**config.mk**
```make
export PLATFORM = ihp-sg13g2
export DESIGN_NAME = pipe_stage_reg
export DESIGN_NICKNAME = d
export VERILOG_FILES = /design/src/rtl/riscv_pipe_pkg.sv /design/src/rtl/pipe_sat_counter.sv /design/src/rtl/pipe_stage_reg.sv
export SDC_FILE = /design/constraint.sdc
export NUM_CORES = 1
export LEC_CHECK = 0
export BUFFER_PORTS_ARGS = -buffer_cell sg13g2_buf_2
export CAP_MARGIN = 15
export CELL_PAD_IN_SITES_DETAIL_PLACEMENT = 1
export CELL_PAD_IN_SITES_GLOBAL_PLACEMENT = 2
export CORE_ASPECT_RATIO = 0.7
export CORE_MARGIN = 30
export CORE_UTILIZATION = 34
export DETAILED_ROUTE_END_ITERATION = 12
export PLACE_DENSITY_LB_ADDON = 0.08
export SLEW_MARGIN = 0
export SYNTH_ARGS = -nofsm -noshare
export SYNTH_HDL_FRONTEND = slang
export SYNTH_HIERARCHICAL = 1
export SYNTH_SLANG_ARGS = --single-unit
export TNS_END_PERCENT = 1
```
**constraint.sdc**
```tcl
create_clock -name clk -period 2.7 [get_ports clk]
set_input_delay 0.135 -clock clk [delete_from_list [all_inputs] [get_ports clk]]
set_output_delay 0.135 -clock clk [all_outputs]
set_load 0.05 [all_outputs]
```
**src/rtl/riscv_pipe_pkg.sv**
```systemverilog
// riscv_pipe_pkg: shared widths for the 5-stage pipeline boundaries
// and the skid-buffer state encoding used by pipe_stage_reg.
package riscv_pipe_pkg;

    localparam int REG_ADDR_W = 5;
    localparam int XLEN       = 32;

    // IF/ID: instr + pc
    localparam int IFID_CTRL_W  = 1;
    localparam int IFID_DATA_W  = 2 * XLEN;

    // ID/EX: rs1 + rs2 + rd + rs1_val + rs2_val + imm + pc
    localparam int IDEX_CTRL_W  = 8;
    localparam int IDEX_DATA_W  = 3 * REG_ADDR_W + 4 * XLEN;

    // EX/MEM: rd + alu_result + store_data + pc
    localparam int EXMEM_CTRL_W = 6;
    localparam int EXMEM_DATA_W = REG_ADDR_W + 3 * XLEN;

    // MEM/WB: rd + alu_result + read_mem_data + pc
    localparam int MEMWB_CTRL_W = 4;
    localparam int MEMWB_DATA_W = REG_ADDR_W + 3 * XLEN;

    localparam logic [1:0] EMPTY = 2'b00;
    localparam logic [1:0] BUSY  = 2'b01;
    localparam logic [1:0] FULL  = 2'b10;

endpackage

```
**src/rtl/pipe_sat_counter.sv**
```systemverilog
// pipe_sat_counter: W-bit up counter that sticks at all-ones.
// Ports: clk, rst (async, active-high), en (increment), cnt (value).
module pipe_sat_counter #(
    parameter int W = 16
) (
    input  logic         clk,
    input  logic         rst,
    input  logic         en,
    output logic [W-1:0] cnt
);

    always_ff @(posedge clk or posedge rst) begin
        if (rst) begin
            cnt <= '0;
        end else if (en && (cnt != '1)) begin
            cnt <= cnt + W'(1);
        end
    end

endmodule

```
**src/rtl/pipe_stage_reg.sv**
```systemverilog
// pipe_stage_reg: handshaked stage register with flush and stall counter.
// Ports: clk, rst (async, active-high), flush; in_valid/in_ready/in_ctrl/
// in_data upstream; out_valid/out_ready/out_ctrl/out_data downstream;
// stall_cnt = saturating count of back-pressure cycles.
// Build option: PIPE_SKID_EN adds a skid entry and a registered in_ready.
module pipe_stage_reg
    import riscv_pipe_pkg::*;
#(
    parameter int CTRL_W = MEMWB_CTRL_W,
    parameter int DATA_W = MEMWB_DATA_W,
    parameter int CNT_W  = 16
) (
    input  logic              clk,
    input  logic              rst,
    input  logic              flush,
    input  logic              in_valid,
    output logic              in_ready,
    input  logic [CTRL_W-1:0] in_ctrl,
    input  logic [DATA_W-1:0] in_data,
    output logic              out_valid,
    input  logic              out_ready,
    output logic [CTRL_W-1:0] out_ctrl,
    output logic [DATA_W-1:0] out_data,
    output logic [CNT_W-1:0]  stall_cnt
);

    logic [CTRL_W-1:0] main_ctrl_q;
    logic [DATA_W-1:0] main_data_q;
    logic              in_fire;

    assign in_fire  = in_valid & in_ready;
    assign out_data = main_data_q;
    // A bubble must never carry live control bits downstream.
    assign out_ctrl = main_ctrl_q & {CTRL_W{out_valid}};

`ifdef PIPE_SKID_EN

    logic [1:0]        state_q;
    logic [1:0]        state_d;
    logic              in_ready_q;
    logic [CTRL_W-1:0] skid_ctrl_q;
    logic [DATA_W-1:0] skid_data_q;

    assign out_valid = (state_q != EMPTY);
    assign in_ready  = in_ready_q;

    always_comb begin
        state_d = state_q;
        if (flush) begin
            state_d = EMPTY;
        end else begin
            case (state_q)
                EMPTY: if (in_fire) state_d = BUSY;
                BUSY: begin
                    if (out_ready && !in_fire)
                        state_d = EMPTY;
                    else if (!out_ready && in_fire)
                        state_d = FULL;
                end
                FULL: if (out_ready) state_d = BUSY;
                default: state_d = EMPTY;
            endcase
        end
    end

    always_ff @(posedge clk or posedge rst) begin
        if (rst) begin
            state_q    <= EMPTY;
            in_ready_q <= 1'b1;
        end else begin
            state_q    <= state_d;
            // Registered so out_ready never reaches in_ready combinationally.
            in_ready_q <= (state_d != FULL);
        end
    end

    always_ff @(posedge clk or posedge rst) begin
        if (rst) begin
            main_ctrl_q <= '0;
            main_data_q <= '0;
            skid_ctrl_q <= '0;
            skid_data_q <= '0;
        end else if (!flush) begin
            if (state_q == FULL) begin
                if (out_ready) begin
                    main_ctrl_q <= skid_ctrl_q;
                    main_data_q <= skid_data_q;
                end
            end else if (in_fire) begin
                if (state_q == EMPTY || out_ready) begin
                    main_ctrl_q <= in_ctrl;
                    main_data_q <= in_data;
                end else begin
                    skid_ctrl_q <= in_ctrl;
                    skid_data_q <= in_data;
                end
            end
        end
    end

`else

    logic valid_q;

    assign out_valid = valid_q;
    assign in_ready  = ~valid_q | out_ready;

    always_ff @(posedge clk or posedge rst) begin
        if (rst) begin
            valid_q <= 1'b0;
        end else if (flush) begin
            valid_q <= 1'b0;
        end else if (in_ready) begin
            valid_q <= in_valid;
        end
    end

    // Payload only moves on an accepted beat, so a stalled beat stays put.
    always_ff @(posedge clk or posedge rst) begin
        if (rst) begin
            main_ctrl_q <= '0;
            main_data_q <= '0;
        end else if (in_fire && !flush) begin
            main_ctrl_q <= in_ctrl;
            main_data_q <= in_data;
        end
    end

`endif

    pipe_sat_counter #(
        .W (CNT_W)
    ) u_stall_cnt (
        .clk (clk),
        .rst (rst),
        .en  (out_valid & ~out_ready),
        .cnt (stall_cnt)
    );

endmodule

```
**Yosys cells after proc, flatten, opt, wreduce, memory -nomap -nowiden**

Cells that the tools add are included.

- Equality and inequality tests: 1
- Muxes and demuxes: 2
- Bitwise logic cells: 6
- $add $sub $neg: 1
- Reductions and logical operators: 4

Operator list:

| kind | number |
|---|---|
| adder 16 x 1 -> 16 bit, second input constant | 1 |
| inequality test 16 bit, second input constant | 1 |
| AND 4 bit | 1 |
| AND 1 bit | 2 |
| logical AND 1 bit | 2 |
| two-way mux 1 bit | 2 |
| NOT 1 bit | 2 |
| nonzero test 2 bit | 1 |
| zero test 1 bit | 1 |
| OR 1 bit | 1 |

- Output and inout bits: 123
- Input port bits: 110
- Register bits after elaboration: 122

**Depth between registers and ports, before layout**

Gate-level depths: netlist of run 1.

- Word-level depth: 4
- Depth in mapped cells: 6
- Depth with buffers taken out: 5

**Hierarchy**

Netlist of run 1, hierarchy kept.

Modules (own cells, without submodules):

| module | area an instance (um^2) | cells an instance | instances |
|---|---|---|---|
| pipe_stage_reg | 7,611.4 | 233 | 1 |
| pipe_sat_counter | 1,386.2 | 76 | 1 |

**Worst setup path after synthesis of run 1**

No wires, ideal clock.

- Path type: register -> register
- From: register valid_q, in the netlist out_valid
- To: register u_stall_cnt.cnt[10]
- Slack: 1,406 ps
- Arrival time: 1,164 ps
- Period minus slack after synthesis: 1,294 ps
- Stages on the path, launching flop included: 6
- Buffers on the path: 0
- Library setup time: 130 ps
- Required time: 2,570 ps
- Path through: dfrbpq_1 > nor2b_2 > nand4_1 > nor2_2 > nand4_1 > xnor2_1

- Word-level cells in the longest chain between the ends: 2

RTL lines:

| item | line | RTL |
|---|---|---|
| start: declaration | pipe_stage_reg.sv:103 | `logic valid_q;` |
| start signal: assignment | pipe_stage_reg.sv:114 | `valid_q <= in_valid;` |
| AND 1 bit | pipe_stage_reg.sv:136 | `.en (out_valid & ~out_ready),` |
| logical AND 1 bit | pipe_sat_counter.sv:15 | `end else if (en && (cnt != '1)) begin` |
| end signal: assignment | pipe_sat_counter.sv:16 | `cnt <= cnt + W'(1);` |
| end: declaration | pipe_sat_counter.sv:9 | `output logic [W-1:0] cnt` |

Every way passes these cells.
A chain may end at the register's enable or synchronous reset.

**Worst setup path in the final report of run 1**

- From: register valid_q, in the netlist out_valid
- To: register main_data_q[59], in the netlist out_data[59]

- Word-level cells in the longest chain between the ends: 4

RTL lines:

| item | line | RTL |
|---|---|---|
| NOT 1 bit | pipe_stage_reg.sv:106 | `assign in_ready = ~valid_q \| out_ready;` |
| OR 1 bit | pipe_stage_reg.sv:106 |  |
| AND 1 bit | pipe_stage_reg.sv:31 | `assign in_fire = in_valid & in_ready;` |
| logical AND 1 bit | pipe_stage_reg.sv:123 | `end else if (in_fire && !flush) begin` |
| end signal: assignment | pipe_stage_reg.sv:125 | `main_data_q <= in_data;` |
| end: declaration | pipe_stage_reg.sv:28 | `logic [DATA_W-1:0] main_data_q;` |

Every way passes these cells.

==> results.toml, run 1 <==
[placed_design]
port_buffers = 232
place_area_sq_um = 10950
hpwlAfterDp_microns = 20230
place_ws_ns = 1.096
place_congestion = 0.6003

[setup_path]
startpoint_type = "flop"
endpoint = "out_data[59]"
cp_slowest_cell = "buf_1"
cp.arrival_ns = 1.80
required_ns = 2.94
cpPeakStageDelay_ns = 0.24
path_cells = "nor2b_2 -> nor3_2 -> buf_1 -> buf_2 -> buf_1 -> mux2_1"
ff2ff_path_depth = 6
cp.depth = 6
crit_start = "out_valid"
crit_family = "buffers and inverters"
crit_buf_inv = 3
cp_max_fo = 8
regToRegEndpoint = "out_data[59]"
path_common_cell = "buf_1"
reg2reg_setup_slack_ns = 1.14
worstReg2RegStart = "out_valid"
crit_type = "reg2reg"
crit_path_end_kind = "flop"

[global_routing]
grt_remaining_overflow = 0
grt_max_degree = 17
grt.total_usage = 0.07224
antenna_found_initial = 0
grt_pass1_wl_microns = 38970
grt_pass1_vias = 4624

[cells_and_area]
num-nets-final = 833
nFillCells = 1501
multi_input_area_sq_um = 2566
final_layout_size_suffix_gt1_frac = 0.4003
num_antenna_cells = 0
syn2layout_area_growth_pct = 58.22
register_area_sq_um = 5977
stdcell_area_sq_um = 14240

[detailed_routing]
wl_metal3_microns = 12520
vias_per_cell = 5.406
drc = 0
postRouteAntennaNets = 0
avgRoutedWirePerCell_microns = 37.81
drt-pass1-iter-count = 6
wl_metal4_microns = 270
vias = 3930
drt_iter0_markers = 113
drt_wl_total_microns = 27490
metal2Wirelength_microns = 14700

[pwr]
total_power_mw = 6.613
p_switching_mw = 1.588
share_comb_of_total_power = 0.184
p_leak_nw = 803.3
ir_drop_uv = 4179
clockPowerShare = 0.371
swShare = 0.2402
seqPwrFrac = 0.445
power_density_nw_per_um2 = 464.5
p_int_mw = 5.024

[synth]
synth_area_leaders = "dfrbpq_1 66%, mux2_1 21%, buf_16 3.0%"
yosysWarnings = 4
netlist_instances = 309
yosys-top-cells-count = "122 x dfrbpq_1, 103 x mux2_1, 9 x a21oi_1, 9 x nand4_1"
synth_nets = 419
ys_types = 23
synth_seq_cells = 122
avgSynthCellArea_sq_um = 29.12
synth_top_area_frac = 0.6642
synth-seq-area-share = 0.6642
yosysMostFrequentCell = "dfrbpq_1"
netlist_area_sq_um = 8998
synth_flop_cell = "dfrbpq_1"
yosys.area.top_type = "dfrbpq_1"

[floorplan]
ios = 233
die_w_microns = 254.4
dieHeight_microns = 196.1
initial_core_util = 0.3507
rows = 35
die_area_sq_um = 49900
n_tap_cell = 0
fp.coreArea_sq_um = 25660

[timing]
slew_viol_final = 0
slew_headroom = 0.8897
tightest_slew_ns = 0.2766
min_period_ns = 1.559
clock.fmax_mhz = 641.3
hold_slack_ns = 0.06906
timing.final.setup_violations = 0
final.period_utilization = 0.5775
rsz0062_at_grt = "false"
drv_fanout = 1
setup_ws_ns = 1.141
fin_tns_setup_ns = 0
hold_viol = 0
final.setup_skew_ns = 0.005082

[outcome]
status = "complete, but fails checks"
violations = "fanout limit"

[hold_path]
holdPathStages = 4
worstHoldPathType = "in2reg"

[cts]
root_buffer = "buf_8"
path_clk_slew_ns = 0.02
clockBufferDepth = 3
cts.htree.levels = 5
clk_latency_ns = 0.36
cts_tree = "done"
cts.sinks = 122
numCtsBuffers = 49

[flow_run]
drv_cap = 0
-- what timing repair did --
action                                  4_1_cts  5_1_grt
setup buffers                                 0        0
hold endpoints to repair                    106        0
hold buffers                                107        0
endpoints found under the setup margin        0        0
gates resized for setup                       0        0
-- layer usage --
layer   global-route usage  vias to the layer above  share of wire
Metal2              0.1722                     1873           0.53
Metal5                   0                        -              0
Metal3              0.1211                       19           0.46
Metal1                   -                     2038              -
Metal4           0.0008579                        0         0.0098
-- power by group through the flow --
| stage | logic (mW) | registers [mW] | clock network, mW |
|---|---|---|---|
| 6_report | 1.22 | 2.94 | 2.45 |
| 4_1_cts | 1.22 | 2.94 | 2.48 |
| 3_5_place_dp | 1.12 | 2.95 | 0 |
| 3_3_place_gp | 1.12 | 2.95 | 0 |
| 5_1_grt | 1.28 | 2.97 | 2.58 |
| 2_1_floorplan | 0.268 | 3.43 | 0 |
-- how the worst min path moves through the flow --
stage	startpoint	endpoint	slack, ns
after floorplan	flush	out_valid	0.19
after global placement	flush	out_valid	0.28
after detailed placement	flush	out_valid	0.26
after CTS	out_ready	u_stall_cnt/cnt[0]	0.05
after global routing	out_ready	u_stall_cnt/cnt[1]	0.07
final	out_ready	u_stall_cnt/cnt[0]	0.07
-- sequential cells by signal (all words and copies together), names as in the netlist --
name             flops
u_stall_cnt/cnt     16
out_valid            1
out_data           101
main_ctrl_q          4
-- kinds of logic after synthesis --
family          share of synthesized area
compound gates                    0.01210
mux                                0.2188
simple gates                      0.04457
buf+inv                           0.05062
xor+xnor                         0.009679
flops                              0.6642
-- cell type report --
class | count | share of cell area
inverters | 6 | 0.002294
flip-flops and latches | 122 | 0.4198
clock inverters | 6 | 0.002294
clock buffers | 49 | 0.1057
repair buffers | 376 | 0.2897
multi-input cells | 168 | 0.1802
-- metrics by stage --
step	cells	util
floorplan	309	-
global route	727	0.5549
finish	727	0.5549
CTS	727	0.5549
detailed placement	565	0.4269
global placement	565	0.4269
-- worst reg2reg max path, stage delays in order (launching register included) --
cell	delay (ns)
dfrbpq_1	0.21
nor2b_2	0.13
nor3_2	0.21
buf_1	0.24
buf_2	0.20
buf_1	0.24
mux2_1	0.21
-- cell usage in the layout (no fill, tap or decap), drive strengths merged --
cell type / Yosys / final
nor2b: 4 / 4
nand2b: 2 / 2
and2: 6 / 6
nand4: 9 / 9
nor3: 3 / 3
dfrbpq: 122 / 122
mux2: 108 / 108
nand2: 6 / 6
dlygate4sd3: 0 / 107
buf: 13 / 318
nand3: 6 / 6
and3: 1 / 1
xnor2: 6 / 6
o21ai: 3 / 3
nor2: 4 / 4
inv: 6 / 12
a21oi: 9 / 9
or3: 1 / 1
Power figures use the tool's default switching activity.
==> inputs of run 2 (changes only) <==
--- a/config.mk
+++ b/config.mk
@@ -5,13 +5,14 @@
 export SDC_FILE = /design/constraint.sdc
 export NUM_CORES = 1
 export LEC_CHECK = 0
+export ABC_AREA = 1
 export BUFFER_PORTS_ARGS = -buffer_cell sg13g2_buf_2
 export CAP_MARGIN = 15
 export CELL_PAD_IN_SITES_DETAIL_PLACEMENT = 1
 export CELL_PAD_IN_SITES_GLOBAL_PLACEMENT = 2
 export CORE_ASPECT_RATIO = 0.7
 export CORE_MARGIN = 30
-export CORE_UTILIZATION = 34
+export CORE_UTILIZATION = 31
 export DETAILED_ROUTE_END_ITERATION = 12
 export PLACE_DENSITY_LB_ADDON = 0.08
 export SLEW_MARGIN = 0
==> constraint.sdc (replaced) <==
create_clock -name clk -period 1.5 [get_ports clk]
set_input_delay 0.075 -clock clk [delete_from_list [all_inputs] [get_ports clk]]
set_output_delay 0.075 -clock clk [all_outputs]
set_load 0.05 [all_outputs]
==> results.toml, run 2 <==
[cts]
cts.sinks = 122
path_clk_slew_ns = 0.02
cts_tree = "done"
clk_latency_ns = 0.37
numCtsBuffers = 49
root_buffer = "buf_8"
clockBufferDepth = 3
cts.htree.levels = 5

[setup_path]
startpoint_type = "flop"
cp_max_fo = 4
reg2reg_setup_slack_ns = -0.02
worstReg2RegStart = "u_stall_cnt/cnt[0]"
crit_type = "reg2reg"
ff2ff_path_depth = 12
crit_start = "u_stall_cnt/cnt[0]"
crit_path_end_kind = "flop"
cp.arrival_ns = 1.76
regToRegEndpoint = "u_stall_cnt/cnt[11]"
required_ns = 1.75

[timing]
final.setup_skew_ns = 0.006722
min_period_ns = 1.515
slew_viol_final = 0
tightest_slew_ns = 0.2524
slew_headroom = 0.8993
clock.fmax_mhz = 660.0
rsz0062_at_grt = "true"
drv_fanout = 1
hold_viol = 0
final.period_utilization = 1.010
setup_ws_ns = -0.01517
timing.final.setup_violations = 9

[cells_and_area]
largest_reg_flops = 101
num-nets-final = 1148
final_cell_count_no_fill = 1042
num_antenna_cells = 0
layout_common_cells = "239 x buf_2, 228 x nand2_1, 122 x nand3_1"
nFillCells = 2131
syn2layout_area_growth_pct = 58.03
final_layout_size_suffix_gt1_frac = 0.3071
layout_commonest_cell = "buf_2"

[floorplan]
die_area_sq_um = 57280
die_w_microns = 273.5
initial_core_util = 0.3148
dieHeight_microns = 209.4
rows = 39
fp.coreArea_sq_um = 31420
n_tap_cell = 0
ios = 233

[detailed_routing]
postRouteAntennaNets = 0
wl_metal3_microns = 13790
vias = 5499
drt_wl_total_microns = 32370
drt_iter0_markers = 200
drc = 0
metal2Wirelength_microns = 18250
avgRoutedWirePerCell_microns = 31.07
vias_per_cell = 5.277
wl_metal4_microns = 332
drt-pass1-iter-count = 4

[hold_path]
holdPathStages = 5
whs_endpoint = "out_data[73]"
min-delay-start = "in_valid"
worstHoldPathType = "in2reg"

[pwr]
p_leak_nw = 1026
clockPowerShare = 0.386
p_int_mw = 8.785
swShare = 0.2372
share_comb_of_total_power = 0.171
seqPwrFrac = 0.443
p_switching_mw = 2.732
ir_drop_uv = 16460
power_density_nw_per_um2 = 737.0

[outcome]
status = "complete, but fails checks"
violations = "fanout limit, setup timing"

[global_routing]
grt_remaining_overflow = 0
grt_max_degree = 17
grt.total_usage = 0.07295
antenna_found_initial = 0
grt_pass1_wl_microns = 46660
grt_pass1_vias = 6091

[synth]
yosysWarnings = 4
ys_types = 23
synth_nets = 690
synth_flop_cell = "dfrbpq_1"
synth_top_area_frac = 0.6043
avgSynthCellArea_sq_um = 17.05
synth-seq-area-share = 0.6043
yosys.area.top_type = "dfrbpq_1"
synth_area_leaders = "dfrbpq_1 60%, nand2_1 17%, nand3_1 11%"
netlist_instances = 580
synth_seq_cells = 122
yosysMostFrequentCell = "nand2_1"
netlist_area_sq_um = 9890
yosys-top-cells-count = "234 x nand2_1, 122 x dfrbpq_1, 122 x nand3_1, 18 x inv_1, 14 x buf_1"

[flow_run]
drv_cap = 0

[placed_design]
port_buffers = 232
place_congestion = 0.5776
dpl.cell_count = 864
hpwlAfterDp_microns = 25090
place_ws_ns = -0.03707
run 2: changes by cell type after synthesis, moves of 5 or more:
cell	previous run	this run
nand3_1	6	122
buf_2	1	13
mux2_2	5	0
a21oi_1	9	4
buf_1	0	14
and2_1	6	1
nand4_1	9	1
mux2_1	103	0
nand2_1	6	234
buf_16	6	1
inv_1	6	18
nand2_2	0	13
run 2: worst max-delay path by stage:
stage,to,slack [ns],cells past startpoint
after floorplan,u_stall_cnt/cnt[0],-0.40,11
after global placement,u_stall_cnt/cnt[0],0.05,11
after detailed placement,u_stall_cnt/cnt[3],-0.04,11
after CTS,u_stall_cnt/cnt[2],-0.02,12
after global routing,u_stall_cnt/cnt[11],-0.14,12
final,u_stall_cnt/cnt[11],-0.02,12
run 2: power groups by stage:
stage | clock network [mW] | logic, mW | registers (mW)
after detailed placement | 0 | 1.81 | 5.13
after CTS | 4.50 | 1.99 | 5.10
final | 4.45 | 1.97 | 5.10
after global placement | 0 | 1.79 | 5.11
after global routing | 4.67 | 2.11 | 5.14
after floorplan | 0 | 0.410 | 5.84
run 2: layout make-up:
| type | instances | area (sq um) | area share |
|---|---|---|---|
| repair buffers | 446 | 4688 | 0.3000 |
| clock inverters | 6 | 32.66 | 0.002090 |
| flip-flops and latches | 122 | 5978 | 0.3825 |
| inverters | 19 | 110.7 | 0.007081 |
| clock buffers | 49 | 1504 | 0.09624 |
| multi-input cells | 400 | 3315 | 0.2121 |
run 2: layer usage:
layer | global-route usage | vias up | part of all wire
Metal2 | 0.1834 | 2583 | 0.56
Metal1 | - | 2883 | -
Metal5 | 0 | - | 0
Metal3 | 0.1136 | 33 | 0.43
Metal4 | 0.001411 | 0 | 0.010
run 2: stage by stage:
| stage | hold WS [ns] | instance area, sq um | power, mW | utilization | TNS (ns) |
|---|---|---|---|---|---|
| floorplan | 0.1277 | 9892 | 6.247 | - | -5.630 |
| global placement | 0.2066 | 12180 | 6.901 | 0.3876 | 0 |
| detailed placement | 0.2088 | 12180 | 6.935 | 0.3876 | -0.2686 |
| CTS | 0.03565 | 15550 | 11.59 | 0.4949 | -0.1382 |
| global route | 0.05023 | 15630 | 11.92 | 0.4975 | -1.914 |
| finish | 0.04705 | 15630 | 11.52 | 0.4975 | -0.05060 |
run 2: cells by family (layout without fill, tap and decap cells):
group	Yosys count	after routing	synth area share
simple gates	385	385	0.3148
flops	122	122	0.6043
buf+inv	58	520	0.06274
xor+xnor	8	8	0.01174
compound gates	7	7	0.006421
run 2: timing repair:
| item | in CTS | in global routing |
|---|---|---|
| resized for setup | 2 | 9 |
| hold buffers | 107 | 0 |
| endpoints found under the setup margin | 8 | 17 |
| endpoints found under the hold margin | 106 | 0 |
| setup buffers | 9 | 7 |
| pin swaps | 5 | 6 |
run 2: critical path: stages (launching register included):
cell	delay, ns
dfrbpq_1	0.19
nand2_2	0.07
nor3_2	0.09
nand4_1	0.16
nor3_2	0.12
nand3_1	0.15
nor3_2	0.12
nand3_1	0.12
buf_1	0.10
nand2_2	0.07
buf_1	0.11
nand2_1	0.06
nand2_1	0.04
==> inputs of run 3 (changes only) <==
--- a/config.mk
+++ b/config.mk
@@ -15,6 +15,7 @@
 export CORE_UTILIZATION = 31
 export DETAILED_ROUTE_END_ITERATION = 12
 export PLACE_DENSITY_LB_ADDON = 0.08
+export RECOVER_POWER = 25
 export SLEW_MARGIN = 0
 export SYNTH_ARGS = -nofsm -noshare
 export SYNTH_HDL_FRONTEND = slang
==> results.toml, run 3 (synthesis results as in run 2) <==
[floorplan]
ios = 233
fp.coreArea_sq_um = 31420
die_area_sq_um = 57280
n_tap_cell = 0
die_w_microns = 273.5
dieHeight_microns = 209.4
rows = 39
initial_core_util = 0.3148

[setup_path]
cp_max_fo = 4
crit_path_end_kind = "flop"
crit_type = "reg2reg"
cp_slowest_cell = "dfrbpq_1"
required_ns = 1.75
startpoint_type = "flop"
path_cells = "nand2_2 -> nor3_2 -> nand4_1 -> nor3_2 -> nand3_1 -> nor3_2 -> nand3_1 -> buf_1 -> nand2_2 -> buf_1 -> nand2_1 -> nand2_1"
cpPeakStageDelay_ns = 0.19
path_common_cell = "nor3_2"
reg2reg_setup_slack_ns = -0.02
worstReg2RegStart = "u_stall_cnt/cnt[0]"
ff2ff_path_depth = 12
cp.arrival_ns = 1.76
regToRegEndpoint = "u_stall_cnt/cnt[11]"

[hold_path]
holdPathStages = 5
worstHoldPathType = "in2reg"
whs_endpoint = "out_data[73]"
min-delay-start = "in_valid"

[global_routing]
grt_use_metal2 = 0.1834
metal3_usage = 0.1136
grt_pass1_vias = 6091
gr-usage-metal4 = 0.001411
grt_max_degree = 17
grt.total_usage = 0.07295
grt_pass1_wl_microns = 46660
grt_remaining_overflow = 0
grt_busiest_layer = "Metal2"
antenna_found_initial = 0

[cts]
root_buffer = "buf_8"
cts.sinks = 122
cts_tree = "done"
clk_latency_ns = 0.37
cts.htree.levels = 5
path_clk_slew_ns = 0.02
clockBufferDepth = 3
numCtsBuffers = 49

[pwr]
power_density_nw_per_um2 = 737.1
p_leak_nw = 1025
ir_drop_uv = 16460
total_power_mw = 11.52

[timing]
rsz0062_at_grt = "true"
min_period_ns = 1.515
slew_headroom = 0.8993
slew_viol_final = 0
fin_tns_setup_ns = -0.05054
timing.final.setup_violations = 9
setup_ws_ns = -0.01517
hold_slack_ns = 0.05055
drv_fanout = 1
final.period_utilization = 1.010
clock.fmax_mhz = 660.0
final.setup_skew_ns = 0.006607
tightest_slew_ns = 0.2524
hold_viol = 0

[cells_and_area]
final_layout_size_suffix_gt1_frac = 0.3042
syn2layout_area_growth_pct = 57.97
layout_common_cells = "237 x buf_2, 228 x nand2_1, 122 x nand3_1"
final_cell_count_no_fill = 1042
layout_commonest_cell = "buf_2"
stdcell_area_sq_um = 15620
largest_reg_flops = 101
utilization = 0.4973
num_antenna_cells = 0
num-nets-final = 1148

[placed_design]
port_buffers = 232
dpl.cell_count = 864
hpwlAfterDp_microns = 25090
place_ws_ns = -0.03707
place_congestion = 0.5776
place_area_sq_um = 12180

[detailed_routing]
wl_metal4_microns = 426
avgRoutedWirePerCell_microns = 31.04
drt-pass1-iter-count = 5
metal2Wirelength_microns = 18150
vias_per_cell = 5.287
wl_metal3_microns = 13760
drc = 0
vias = 5509
drt_wl_total_microns = 32340
drt_iter0_markers = 192
postRouteAntennaNets = 0

[outcome]
status = "complete, but fails checks"
violations = "fanout limit, setup timing"

[flow_run]
drv_cap = 0
-- run 3: cell types whose count changed in the layout (fill, tap and decap cells not counted) --
cell,before,now
buf_2,239,237
inv_2,4,3
inv_1,21,22
buf_1,96,98
-- run 3: report_power, final --
part	internal, mW	switching [mW]	total, mW
clock	3.17	1.28	4.45
sequential	4.95	0.152	5.10
combinational	0.669	1.30	1.97
-- run 3: critical path, delay by kind of cell, from the launching register on --
| kind | cells | cell delay (ns) |
|---|---|---|
| flip-flops | 1 | 0.19 |
| AND/OR/NAND/NOR | 10 | 1.00 |
| buffers and inverters | 2 | 0.21 |
-- run 3: final cells by class --
cell class	count	area (sq um)
multi-input combinational	400	3315
timing repair buffer	446	4685
sequential	122	5978
clock buffer	49	1504
fill	2132	15790
inverter	19	108.9
clock inverter	6	32.66
-- run 3: worst max path at each step --
stage / cells after the start / to / slack, ns / startpoint
final: 12 / u_stall_cnt/cnt[11] / -0.02 / u_stall_cnt/cnt[0]
after global placement: 11 / u_stall_cnt/cnt[0] / 0.05 / u_stall_cnt/cnt[1]
after global routing: 12 / u_stall_cnt/cnt[11] / -0.14 / u_stall_cnt/cnt[0]
after CTS: 12 / u_stall_cnt/cnt[2] / -0.02 / u_stall_cnt/cnt[0]
after detailed placement: 11 / u_stall_cnt/cnt[3] / -0.04 / u_stall_cnt/cnt[1]
after floorplan: 11 / u_stall_cnt/cnt[0] / -0.40 / u_stall_cnt/cnt[0]
-- run 3: layer usage --
layer / up-vias / share of wire
Metal5: - / 0
Metal4: 0 / 0.013
Metal3: 34 / 0.43
Metal2: 2590 / 0.56
Metal1: 2885 / -
-- run 3: what timing repair did --
action	CTS	global route
endpoints found under the setup margin	8	17
hold endpoints to repair	106	0
setup buffers	9	7
cloned	0	0
resized for setup	2	9
hold buffers	107	0
pin swaps	5	6
